--- src/rtl/ttc_trigger_processor.sv ---
// Trigger-info consumer for the TTC trigger FIFO: unpacks one word, checks
// trigger-number and event-count continuity, and hands it to readout.
//
// state     | meaning
// IDLE      | fifo_ready high, waiting for a trigger word
// REQUEST   | rdo_req high, waiting for rdo_ack
// WAIT_DONE | request accepted, waiting for rdo_done
// ERROR     | ack/done timed out; held until reset
module ttc_trigger_processor #(
  parameter int TIMEOUT = 40000000
) (
  input  logic         clk,
  input  logic         reset,
  input  logic         reset_trig_num,
  input  logic         fifo_valid,
  input  logic [127:0] fifo_data,
  output logic         fifo_ready,
  output logic         rdo_req,
  input  logic         rdo_ack,
  input  logic         rdo_done,
  output logic [23:0]  rdo_trig_num,
  output logic [23:0]  rdo_event_cnt,
  output logic [4:0]   rdo_trig_type,
  output logic [43:0]  rdo_timestamp,
  output logic         rdo_empty_event,
  output logic         rdo_empty_payload,
  output logic [3:0]   rdo_xadc_alarms,
  output logic [3:0]   state,
  output logic [31:0]  processed_count,
  output logic         error_trig_num_skip,
  output logic         error_event_cnt_skip,
  output logic         error_timeout
);

  localparam int TW = (TIMEOUT > 2) ? $clog2(TIMEOUT) : 1;
  localparam logic [TW-1:0] TMR_LAST = TW'(TIMEOUT - 1);

  typedef enum logic [3:0] {
    S_IDLE      = 4'b0001,
    S_REQUEST   = 4'b0010,
    S_WAIT_DONE = 4'b0100,
    S_ERROR     = 4'b1000
  } state_t;

  state_t        st;
  logic [TW-1:0] tmr;
  logic [23:0]   exp_trig_num;
  logic [23:0]   exp_event_cnt;

  logic [43:0] w_timestamp;
  logic [23:0] w_trig_num;
  logic [23:0] w_event_cnt;
  logic [4:0]  w_trig_type;
  logic        w_empty_event;
  logic [3:0]  w_xadc_alarms;
  logic        w_empty_payload;
  logic        unused_bits;

  assign w_timestamp     = fifo_data[43:0];
  assign w_trig_num      = fifo_data[67:44];
  assign w_event_cnt     = fifo_data[91:68];
  assign w_trig_type     = fifo_data[96:92];
  assign w_empty_event   = fifo_data[97];
  assign w_xadc_alarms   = fifo_data[101:98];
  assign w_empty_payload = fifo_data[102];
  assign unused_bits     = ^fifo_data[127:103];

  assign state         = st;
  assign fifo_ready    = (st == S_IDLE);
  assign rdo_req       = (st == S_REQUEST);
  assign error_timeout = (st == S_ERROR);

  always_ff @(posedge clk) begin
    if (reset) begin
      st                   <= S_IDLE;
      tmr                  <= '0;
      exp_trig_num         <= 24'd1;
      exp_event_cnt        <= 24'd1;
      rdo_trig_num         <= '0;
      rdo_event_cnt        <= '0;
      rdo_trig_type        <= '0;
      rdo_timestamp        <= '0;
      rdo_empty_event      <= 1'b0;
      rdo_empty_payload    <= 1'b0;
      rdo_xadc_alarms      <= '0;
      processed_count      <= '0;
      error_trig_num_skip  <= 1'b0;
      error_event_cnt_skip <= 1'b0;
    end else begin
      // A word accepted in the same cycle skips its checks, so this stands.
      if (reset_trig_num) begin
        exp_trig_num  <= 24'd1;
        exp_event_cnt <= 24'd1;
      end
      case (st)
        S_IDLE: begin
          if (fifo_valid) begin
            rdo_trig_num      <= w_trig_num;
            rdo_event_cnt     <= w_event_cnt;
            rdo_trig_type     <= w_trig_type;
            rdo_timestamp     <= w_timestamp;
            rdo_empty_event   <= w_empty_event;
            rdo_empty_payload <= w_empty_payload;
            rdo_xadc_alarms   <= w_xadc_alarms;
            if (!reset_trig_num) begin
              if (w_trig_num != exp_trig_num) error_trig_num_skip <= 1'b1;
              exp_trig_num <= w_trig_num + 24'd1;
              if (w_event_cnt != exp_event_cnt) error_event_cnt_skip <= 1'b1;
              exp_event_cnt <= w_empty_event ? w_event_cnt : w_event_cnt + 24'd1;
            end
            tmr <= '0;
            st  <= S_REQUEST;
          end
        end
        S_REQUEST: begin
          if (rdo_ack) begin
            tmr <= '0;
            st  <= S_WAIT_DONE;
          end else if (tmr == TMR_LAST) begin
            st <= S_ERROR;
          end else begin
            tmr <= tmr + 1'b1;
          end
        end
        S_WAIT_DONE: begin
          if (rdo_done) begin
            processed_count <= processed_count + 32'd1;
            st              <= S_IDLE;
          end else if (tmr == TMR_LAST) begin
            st <= S_ERROR;
          end else begin
            tmr <= tmr + 1'b1;
          end
        end
        S_ERROR: st <= S_ERROR;
        default: st <= S_IDLE;
      endcase
    end
  end

endmodule
--- config.mk ---
export PLATFORM = ihp-sg13g2
export DESIGN_NAME = ttc_trigger_processor
export DESIGN_NICKNAME = d
export VERILOG_FILES = /design/src/rtl/ttc_trigger_processor.sv
export SDC_FILE = /design/constraint.sdc
export NUM_CORES = 1
export LEC_CHECK = 0
export ABC_AREA = 1
export ABC_CLOCK_PERIOD_IN_PS = 1950
export BUFFER_PORTS_ARGS = -buffer_cell sg13g2_buf_2
export CAP_MARGIN = 20
export CORE_UTILIZATION = 25
export DETAILED_ROUTE_END_ITERATION = 12
export SYNTH_ARGS = -nofsm -noshare
export SYNTH_HDL_FRONTEND = slang
export SYNTH_SLANG_ARGS = --single-unit
--- constraint.sdc ---
create_clock -name clk -period 1.95 [get_ports clk]
set_input_delay 0.0975 -clock clk [delete_from_list [all_inputs] [get_ports clk]]
set_output_delay 0.0975 -clock clk [all_outputs]
set_load 0.02 [all_outputs]
==> summary.txt, run 1 <==
Outcome
  – Outcome: complete, no violations

Global route
  – Number of global-route vias before repair: about 11000
  – Antenna violations before repair: 0
  – First-pass GRT wire length: ~75 mm
  – All-Layer GR Usage: 6.49%
  – Pin count of the biggest net entering global routing: 9
  – Gr ovfl total: 0

Timing
  – Clock Skews: ~0.0064 ns
  – Final Cycle Share: between 90% and 100%
  – Max-fanout violation count: 0
  – Relative slew slack: between 80% and 90%
  – Setup TNS: 0 ns
  – Max Clk Rate: 556 MHz
  – Final hold violations: 0
  – Final Max Slew Viols: 0
  – Worst slew pin tran: between 0.3 and 0.4 ns
  – Setup violators final: 0
  – RSZ-0062 raised after global routing: false
  – Setup ws final: 0.150 ns
  – Minimum clock period: around 1.8 ns

Pwr
  – Net Sw Frac: ~20%
  – Switch Pwr: roughly 2400 uW
  – Peak VDD IR: roughly 0.007 V
  – Power Total: roughly 12000 uW
  – Combinational share of power: 12.5%
  – P per Cell Area: ~450 nW/um^2
  – Cell internal pwr: roughly 9500 uW
  – Static Leak: 3.31 uW
  – Clock Power Share: 32.1%
  – Flop pwr share: between 50% and 60%

Clock tree
  – Reg clk slew, reported paths: ~0.030 ns
  – CTS Buffer Depth: 3
  – Clock root buffer: buf_16
  – Number of H-tree levels: 2
  – CTS sink cnt: ~220
  – Worst skew pair latency: ~0.26 ns
  – CTS Buf Count: 32
  – CTS tree: built

Layout
  – Nets: slightly above 2000
  – Commonest cells after routing, fill and taps aside: 265 x buf_2, 215 x tiehi, 214 x dfrbpq_1
  – Area Overhead vs Synth: 34.6%
  – Fraction of layout cells with a size suffix above 1: about 17%
  – Leading cell type in the layout, fill and taps excluded: buf_2
  – N_diodes: 0
  – Final instance area: roughly 27000 um^2

Floorplan
  – Row cnt: 73
  – # Taps: 0
  – IO Count: around 280
  – Initial core utilization: roughly 26%
  – Die area: about 100000 um^2
  – Core Box Area: 77400 um^2
  – Die height: approximately 320 um
  – Die Width: roughly 320 um

Yosys
  – Ranking of synthesized cells by area: dfrbpq_1 53%, a21oi_1 8.6%, o21ai_1 6.3%
  – Mapped Cells: about 1300
  – Yosys cell types: 28
  – Post-Synthesis Cell Area: slightly below 20000 um^2
  – Leading area contributor after synthesis: dfrbpq_1
  – Register area share after synthesis: approximately 53%
  – Yosys warnings: 1
  – Area share of the largest cell type after synthesis: around 53%
  – Seq cells post-synth: 215
  – Syn avg cell area: around 15 um^2

Critical path
  – Setup crit start kind: flop
  – Worst Setup EP: tmr[21]
  – Worst EP arrival: a little under 2 ns
  – R2r worst-path depth: 13
  – Flop-to-flop setup slack: 0.15 ns
  – CP endpoint kind: flop
  – CP Max Fanout: 4
  – Crit path launch: tmr[1]
  – Worst path required time: between 2 and 2.5 ns
  – Reg-to-Reg Start: tmr[1]
  – WS Path Type: flop to flop
  – RR Endpoint: tmr[21]

Route
  – Vias: between 10000 and 15000
  – DRT iter0 DRCs: roughly 530
  – DR WL/cell: 25.9 um
  – Remaining DRCs: 0
  – Final ANT Viol Nets: 0
  – Vias/cell: around 5.4
  – Router iterations before antenna repair: 5
  – DRT Wirelength: 50.2 mm

Placement
  – Dpl hpwl: 39.6 mm
  – Port Buffers: roughly 250
  – GP Congestion: around 0.57
  – Dpl cell area: approximately 24000 um^2
  – Pre-CTS setup slack: 0.0349 ns

Job
  – Max cap viols: 0

Worst hold path
  – Path category of the worst min-delay check: primary input to flop
-- routing by layer --
| metal | wire length, um | share of wire [%] | global-route usage (%) | up-vias |
|---|---|---|---|---|
| Metal1 | - | - | - | 5572 |
| Metal2 | 25600 | 51 | 15.1 | 4727 |
| Metal3 | 23100 | 46 | 11.0 | 243 |
| Metal4 | 1450 | 2.9 | 0.192 | 8 |
| Metal5 | 24 | 0.048 | 0 | - |
-- cells in the mapped netlist (all sizes together) --
master,n
a21o,1
a21oi,188
a221oi,12
a22oi,3
and2,5
buf,62
dfrbpq,215
inv,203
nand2,169
nand2b,7
nand3,58
nand3b,10
nand4,20
nor2,96
nor2b,12
nor3,54
nor4,21
o21ai,138
or2,1
tiehi,1
xnor2,4
xor2,40
-- metrics by stage --
| stage | util [%] | cells | hold slack [ns] |
|---|---|---|---|
| after floorplan | - | 1534 | 0.197 |
| after global placement | 31.0 | 1838 | 0.260 |
| after detailed placement | 31.0 | 1838 | 0.263 |
| after CTS | 34.1 | 1927 | 0.00283 |
| after global routing | 34.3 | 1940 | 0.0197 |
| final | 34.3 | 1940 | 0.0523 |
-- sequential cells by signal (all words and copies together), names as in the netlist, 4 cells and up --
signal and cells:
rdo_event_cnt 24, exp_trig_num 24, rdo_trig_num 24, rdo_trig_type 5, rdo_timestamp 44, rdo_xadc_alarms 4, processed_count 32, tmr 26
state 4, exp_event_cnt 24
-- critical path, cell delays in order (launching register included) --
cell,delay [ns]
dfrbpq_1,0.20
nand2_2,0.08
nor3_2,0.10
nand4_1,0.10
buf_2,0.11
nor3_2,0.11
nand3_1,0.13
nor2_2,0.12
nand3_1,0.12
nor2_2,0.09
nand3_1,0.16
nor3_2,0.17
nand3_1,0.11
a21oi_1,0.07
-- cell families after synthesis --
| kind of cell | count (synthesis) | share of synthesized area (%) |
|---|---|---|
| AND/OR/NAND/NOR | 453 | 19.3 |
| AO/OA/AOI/OAI | 342 | 16.1 |
| buffers and inverters | 265 | 7.92 |
| flip-flops | 215 | 53.4 |
| XOR/XNOR | 44 | 3.24 |
| other | 1 | 0.0368 |
-- power groups by stage --
stage | clock [uW] | sequential, uW | combinational (uW)
4_1_cts | 3910 | 6610 | 1480
2_1_floorplan | 0 | 6810 | 586
6_report | 3820 | 6610 | 1490
3_5_place_dp | 0 | 6660 | 1410
3_3_place_gp | 0 | 6650 | 1390
5_1_grt | 4070 | 6640 | 1640
-- worst min-delay path by stage --
| stage | cells past startpoint | start | end | slack [ns] |
|---|---|---|---|---|
| CTS | 3 | fifo_data[45] | rdo_trig_num[1] | 0.003 |
| finish | 3 | reset_trig_num | exp_trig_num[0] | 0.05 |
| global placement | 3 | fifo_data[36] | rdo_timestamp[36] | 0.26 |
| floorplan | 2 | fifo_data[18] | rdo_timestamp[18] | 0.20 |
| detailed placement | 3 | fifo_data[37] | rdo_timestamp[37] | 0.26 |
| global route | 3 | fifo_data[97] | rdo_empty_event | 0.02 |
-- final cells by class --
cell class | instances | area [um^2]
multi-input combinational | 839 | 7690
clock inverter | 1 | 5.44
inverter | 203 | 1110
clock buffer | 33 | 1500
timing repair buffer | 434 | 4150
fill | 5021 | 50800
tie | 215 | 1560
sequential | 215 | 10500
-- what timing repair did --
item / 4_1_cts / 5_1_grt
endpoints found under the setup margin: 0 / 31
hold buffers: 55 / 1
hold endpoints to repair: 55 / 1
setup buffers: 0 / 12
gates resized for setup: 0 / 17
No activity file was read; power rests on OpenSTA's default activity.
==> inputs of run 2 (changes only) <==
--- a/config.mk
+++ b/config.mk
@@ -5,12 +5,13 @@
 export SDC_FILE = /design/constraint.sdc
 export NUM_CORES = 1
 export LEC_CHECK = 0
-export ABC_AREA = 1
+export ABC_AREA = 0
 export ABC_CLOCK_PERIOD_IN_PS = 1950
 export BUFFER_PORTS_ARGS = -buffer_cell sg13g2_buf_2
 export CAP_MARGIN = 20
-export CORE_UTILIZATION = 25
+export CORE_UTILIZATION = 55
 export DETAILED_ROUTE_END_ITERATION = 12
+export PLACE_DENSITY = 0.82
 export SYNTH_ARGS = -nofsm -noshare
 export SYNTH_HDL_FRONTEND = slang
 export SYNTH_SLANG_ARGS = --single-unit
==> run 2 against run 1 <==
Compared with the run above: count of clock-buffer cells in the layout stayed put; power down 4.1%; non-clock buffer count down 5; combinational power decreased by 3%; via count fell by 1.1%; routed wire length decreased by 5.4%; first-iteration DRC count up 36%; largest cell class unchanged.
==> summary.txt, run 2 <==
Clock tree
  – Clock root buffer: buf_8
  – Number of H-tree levels: 2
  – Setup bufs post-CTS: 0
  – CTS tree: built
  – CTS Buf Count: 32
  – Post_cts resized: 0
  – Worst skew pair latency: about 0.3 ns
  – CTS sink cnt: roughly 220
  – CTS Buffer Depth: 3
  – Reg clk slew, reported paths: ~0.03 ns

Yosys
  – Ranking of synthesized cells by area: dfrbpq_1 51%, nand2_1 8.8%, a21oi_1 7.0%
  – Post-Synthesis Cell Area: 20600 um^2
  – Seq cells post-synth: roughly 220
  – Yosys cell types: 35
  – Most common cell in the netlist: nand2_1
  – Syn avg cell area: 16.1 um^2
  – Register area share after synthesis: between 50% and 60%
  – Leading area contributor after synthesis: dfrbpq_1
  – Yosys warnings: 1
  – Top_reg_cell synth: dfrbpq_1
  – Mapped Cells: between 1000 and 1500
  – Top post-synthesis cells by count: 249 x nand2_1, 215 x dfrbpq_1, 158 x a21oi_1
  – Area share of the largest cell type after synthesis: 51.1%

Global route
  – First-pass GRT wire length: roughly 73 mm
  – Antenna violations before repair: 0
  – Number of global-route vias before repair: 10468
  – All-Layer GR Usage: a little under an eighth
  – Pin count of the biggest net entering global routing: 9
  – Gr ovfl total: 0

Placement
  – GP Congestion: between 0.5 and 0.6
  – Inst Count DP: approximately 1700
  – Dpl hpwl: 34.8 mm
  – Dpl cell area: ~24000 um^2
  – Port Buffers: approximately 250

Critical path
  – WS Path Type: flop to flop
  – Worst path required time: about 2.1 ns
  – Flop-to-flop setup slack: about 0.28 ns
  – Slowest CP cell: and4_1
  – Worst EP arrival: roughly 1.8 ns
  – Critical-path cell list: nor2_1 -> and4_1 -> buf_4 -> buf_1 -> buf_2 -> buf_1 -> nand2_1 -> a21oi_1
  – CP endpoint kind: flop
  – Crit path top cell by count: buf_1
  – CP peak stage delay: between 0.2 and 0.3 ns
  – CP Max Fanout: 8
  – Setup crit start kind: flop

Layout
  – Area Overhead vs Synth: 29.4%
  – Commonest cells after routing, fill and taps aside: 255 x buf_2, 249 x nand2_1, 215 x dfrbpq_1, 215 x tiehi, 158 x a21oi_1
  – Nets: between 1500 and 2000
  – N_diodes: 0
  – Fraction of layout cells with a size suffix above 1: ~17%
  – Largest Register: rdo_timestamp
  – Non-Filler Instances: ~1800
  – Final instance area: roughly 27000 um^2
  – Largest register FFs: 44
  – Top Registers: rdo_timestamp x44, processed_count x32, tmr x26
  – Leading cell type in the layout, fill and taps excluded: buf_2

Timing
  – Final hold violations: 0
  – Setup violators final: 0
  – Max-fanout violation count: 0
  – RSZ-0062 raised after global routing: false
  – Worst slew pin tran: 0.424 ns
  – Final Max Slew Viols: 0
  – Final Cycle Share: between 80% and 90%
  – Relative slew slack: approximately 83%
  – Clock Skews: between 0.005 and 0.006 ns
  – Setup TNS: 0 ns
  – Minimum clock period: 1.67 ns
  – Max Clk Rate: 600 MHz

Worst hold path
  – Path category of the worst min-delay check: primary input to flop

Route
  – Router iterations before antenna repair: 5
  – Metal3 wire length: between 15 and 20 mm
  – Remaining DRCs: 0
  – DRT iter0 DRCs: between 700 and 800
  – Vias/cell: 5.69
  – Wire length on Metal4: about 2.2 mm
  – Final ANT Viol Nets: 0
  – DR WL/cell: around 26 um
  – Vias: 10438
  – Metal2 Wirelength: 25.6 mm
  – DRT Wirelength: ~47 mm

Pwr
  – Switch Pwr: 2280 uW
  – Static Leak: 0.790 uW
  – Peak VDD IR: 0.0104 V
  – Combinational share of power: between 10% and 20%
  – Net Sw Frac: between 10% and 20%
  – P per Cell Area: between 400 and 500 nW/um^2
  – Flop pwr share: 56.5%
  – Clock Power Share: between 30% and 40%
  – Cell internal pwr: between 9000 and 10000 uW

Job
  – Max cap viols: 0

Outcome
  – Outcome: complete, no violations

Floorplan
  – Core Box Area: 36500 um^2
  – # Taps: 0
  – Die area: 52200 um^2
  – Row cnt: 50
  – Initial core utilization: a little under three fifths
  – IO Count: 278
  – Die height: about 230 um
  – Die Width: roughly 230 um
-- run 2: cell count changes after synthesis, moves of 30 or more --
cell | before | now
nand4_1 | 20 | 51
buf_2 | 1 | 42
xor2_1 | 40 | 71
inv_1 | 202 | 32
o21ai_1 | 138 | 62
nand2_1 | 168 | 249
a21oi_1 | 188 | 158
xnor2_1 | 4 | 47
-- run 2: worst paths after layout --
kind,start,to,cells after the start
worst min-delay path,fifo_data[89],rdo_event_cnt[21],3
worst min register to register,tmr[7],tmr[7],2
worst max register to register,state[2],rdo_timestamp[32],8
worst max-delay path,state[2],rdo_timestamp[32],8
-- run 2: logic make-up (layout without fill, tap and decap cells) --
kind of cell    count (synthesis)  count (layout)  synth area share (%)
flops                         215             215                  51.1
buf+inv                       157             495                  6.18
mux                             9               9                 0.793
compound gates                235             235                  10.7
simple gates                  548             548                  22.9
other cells                     1             215                0.0352
xor+xnor                      118             118                  8.32
-- run 2: stage by stage --
stage | power [uW] | setup slack [ns] | hold WS, ns | utilization (%)
after floorplan | 7330 | 0.633 | 0.203 | -
after global placement | 7780 | 0.392 | 0.267 | 66.2
after detailed placement | 7820 | 0.327 | 0.272 | 66.2
after CTS | 11400 | 0.304 | 0.00133 | 73.1
after global routing | 11800 | 0.139 | 0.00293 | 73.1
final | 11400 | 0.283 | 0.0214 | 73.1
-- run 2: timing repair --
| action | 4_1_cts | 5_1_grt |
|---|---|---|
| hold endpoints to repair | 68 | 1 |
| hold buffers | 68 | 1 |
| setup endpoints to repair | 0 | 0 |
-- run 2: critical path: cells and delay by family (launching register included) --
kind / cells / cell delay [ns]
AO/OA/AOI/OAI: 1 / 0.09
buffers and inverters: 4 / 0.65
flip-flops: 1 / 0.25
AND/OR/NAND/NOR: 3 / 0.56
-- run 2: power groups by stage --
stage | Clock (uW) | Combinational (uW) | Sequential (uW)
global route | 3690 | 1590 | 6480
detailed placement | 0 | 1320 | 6510
floorplan | 0 | 723 | 6600
CTS | 3540 | 1410 | 6460
finish | 3520 | 1450 | 6460
global placement | 0 | 1280 | 6490
-- run 2: final cells by class --
class | instances | area [um^2]
sequential | 215 | 10500
tie | 215 | 1560
inverter | 32 | 174
multi-input combinational | 910 | 8790
fill | 1588 | 9810
clock buffer | 33 | 1390
clock inverter | 1 | 5.44
timing repair buffer | 429 | 4220
-- run 2: routing by layer --
| metal | track usage (%) | part of all wire (%) |
|---|---|---|
| Metal4 | 0.754 | 4.7 |
| Metal5 | 0 | 0 |
| Metal2 | 30.5 | 54 |
| Metal3 | 17.4 | 41 |
==> inputs of run 3 (changes only) <==
--- a/config.mk
+++ b/config.mk
@@ -5,13 +5,13 @@
 export SDC_FILE = /design/constraint.sdc
 export NUM_CORES = 1
 export LEC_CHECK = 0
-export ABC_AREA = 0
+export ABC_AREA = 1
 export ABC_CLOCK_PERIOD_IN_PS = 1950
 export BUFFER_PORTS_ARGS = -buffer_cell sg13g2_buf_2
 export CAP_MARGIN = 20
 export CORE_UTILIZATION = 55
 export DETAILED_ROUTE_END_ITERATION = 12
-export PLACE_DENSITY = 0.82
+export PLACE_DENSITY = 0.83
 export SYNTH_ARGS = -nofsm -noshare
 export SYNTH_HDL_FRONTEND = slang
 export SYNTH_SLANG_ARGS = --single-unit
==> run 3 against run 2 <==
Compared with the run above: core utilization rose by 2.3 points; via count up 6.4%; non-clock buffer count fell by 4; critical path type unchanged; largest cell class unchanged.
==> summary.txt, run 3 (same netlist as run 1, synthesis figures left out) <==
Route
  – Router iterations before antenna repair: 5
  – Vias: 11101
  – Final ANT Viol Nets: 0
  – DR WL/cell: 25.7 um
  – Remaining DRCs: 0
  – Metal3 wire length: roughly 21 mm
  – Metal2 Wirelength: around 26 mm
  – Vias/cell: between 5 and 6
  – DRT Wirelength: about 50 mm
  – Wire length on Metal4: about 3.0 mm
  – DRT iter0 DRCs: 830

Timing
  – Setup violators final: 0
  – Clock Skews: around 0.0071 ns
  – Worst slew pin tran: between 0.2 and 0.3 ns
  – Final hold violations: 0
  – Worst hold slack: around 0.022 ns
  – Final Cycle Share: between 90 and 100%
  – Relative slew slack: 89.1%
  – Max Clk Rate: approximately 540 MHz
  – Final Max Slew Viols: 0
  – Minimum clock period: around 1.8 ns
  – Max-fanout violation count: 0

Critical path
  – CP endpoint kind: flop
  – Worst EP arrival: ~2.0 ns
  – CP peak stage delay: roughly 0.21 ns
  – Crit path top cell by count: nand3_1
  – Worst path required time: 2.12 ns
  – CP delay by family, top: simple AND/OR/NAND/NOR gates
  – Critical-path cell list: nand2_2 -> nor3_2 -> nand4_1 -> buf_2 -> nor3_2 -> nand3_1 -> nor2_2 -> nand3_1 -> nor2_2 -> nand3_1 -> buf_1 -> nor2_1 -> nand3_1 -> a21oi_1
  – Slowest CP cell: dfrbpq_1
  – CP Max Fanout: 3
  – Setup crit start kind: flop
  – WS Path Type: flop to flop
  – WP buf/inv: 2

Job
  – Max cap viols: 0

Floorplan
  – # Taps: 0
  – IO Count: ~280
  – Initial core utilization: between 50 and 60%
  – Die height: between 200 and 250 um
  – Core Box Area: between 30000 and 40000 um^2
  – Die area: between 50000 and 60000 um^2
  – Row cnt: slightly below 50
  – Die Width: 224 um

Placement
  – Dpl hpwl: 35.4 mm
  – Port Buffers: 252
  – GP Congestion: 0.590
  – Dpl cell area: around 24000 um^2

Layout
  – Commonest cells after routing, fill and taps aside: 261 x buf_2, 215 x tiehi, 214 x dfrbpq_1
  – Nets: a little over 2000
  – Fill cell count: roughly 1500
  – N_diodes: 0
  – Final instance area: around 26000 um^2
  – Top Registers: rdo_timestamp x44, processed_count x32, tmr x26
  – Area Overhead vs Synth: 33.8%
  – Leading cell type in the layout, fill and taps excluded: buf_2
  – Largest Register: rdo_timestamp
  – Largest register FFs: 44
  – Fraction of layout cells with a size suffix above 1: about 17%

Clock tree
  – Number of H-tree levels: 2
  – Worst skew pair latency: around 0.30 ns
  – Reg clk slew, reported paths: approximately 0.03 ns
  – CTS Buf Count: 32
  – CTS tree: built
  – CTS sink cnt: 215
  – CTS Buffer Depth: 3
  – Clock root buffer: buf_8

Pwr
  – P per Cell Area: ~440 nW/um^2
  – Static Leak: around 0.7 uW
  – Peak VDD IR: between 0.01 and 0.015 V

Global route
  – Number of global-route vias before repair: between 10000 and 15000
  – First-pass GRT wire length: 75.9 mm
  – All-Layer GR Usage: roughly 13%
  – Gr ovfl total: 0
  – Pin count of the biggest net entering global routing: 9
  – Antenna violations before repair: 0

Worst hold path
  – Path category of the worst min-delay check: primary input to flop

Outcome
  – Outcome: complete, no violations
[run 3: changes by cell type in the layout (fill, tap and decap cells not counted), moves of 17 or more]
| cell | change |
|---|---|
| a21oi_1 | +30 |
| nand4_1 | -31 |
| o21ai_1 | +76 |
| inv_1 | +170 |
| xor2_1 | -31 |
| nand2_1 | -85 |
| nand3_1 | +17 |
| xnor2_1 | -43 |
[run 3: per-stage QoR]
step	util, %	setup TNS (ns)	setup WS (ns)	cells	total power [uW]
finish	75.4	0	0.114	1931	11600
global route	75.4	-0.0807	-0.0289	1931	12000
CTS	74.9	0	0.0259	1919	11600
detailed placement	68.1	-0.327	-0.0971	1824	8010
global placement	68.1	0	0.0505	1824	7970
floorplan	-	0	0.249	1534	7400
[run 3: worst min-delay path, cell delays in order]
cell     delay (ns)
buf_2          0.08
inv_1          0.05
a21oi_1        0.06
[run 3: area by class of cell]
cell class | instances | area, um^2 | share of cell area (%)
Sequential cell | 215 | 10500 | 39.9
Multi-Input combinational cell | 839 | 7680 | 29.1
Timing Repair Buffer | 425 | 4130 | 15.6
Tie cell | 215 | 1560 | 5.91
Clock buffer | 33 | 1390 | 5.26
Inverter | 203 | 1110 | 4.21
Clock inverter | 1 | 5.44 | 0.0206
[run 3: report_power, final]
part | total, uW | switching [uW] | internal (uW)
clock network | 3510 | 1250 | 2260
logic | 1510 | 971 | 540
registers | 6620 | 158 | 6470
[run 3: per-layer routing]
metal / global-route usage [%] / share of wire, % / vias to the layer above
Metal2: 32.5 / 52 / 5067
Metal1: - / - / 5539
Metal3: 19.0 / 42 / 493
Metal4: 1.14 / 6.1 / 2
Metal5: 0 / 0.012 / -
[run 3: path summary, 6_finish.rpt]
| path | startpoint | slack, ns | depth (start not counted) | end |
|---|---|---|---|---|
| hold reg to reg | error_trig_num_skip | 0.30 | 2 | error_trig_num_skip |
| setup reg to reg | tmr[1] | 0.11 | 14 | tmr[22] |
| setup / recovery | tmr[1] | 0.11 | 14 | tmr[22] |
| hold / removal | fifo_data[57] | 0.02 | 3 | rdo_trig_num[13] |
[run 3: timing repair]
action                                 in CTS  in global routing
setup buffers                               0                 12
gates resized for setup                     0                 16
endpoints found under the hold margin      62                  0
hold buffers                               61                  0
setup endpoints to repair                   0                 22
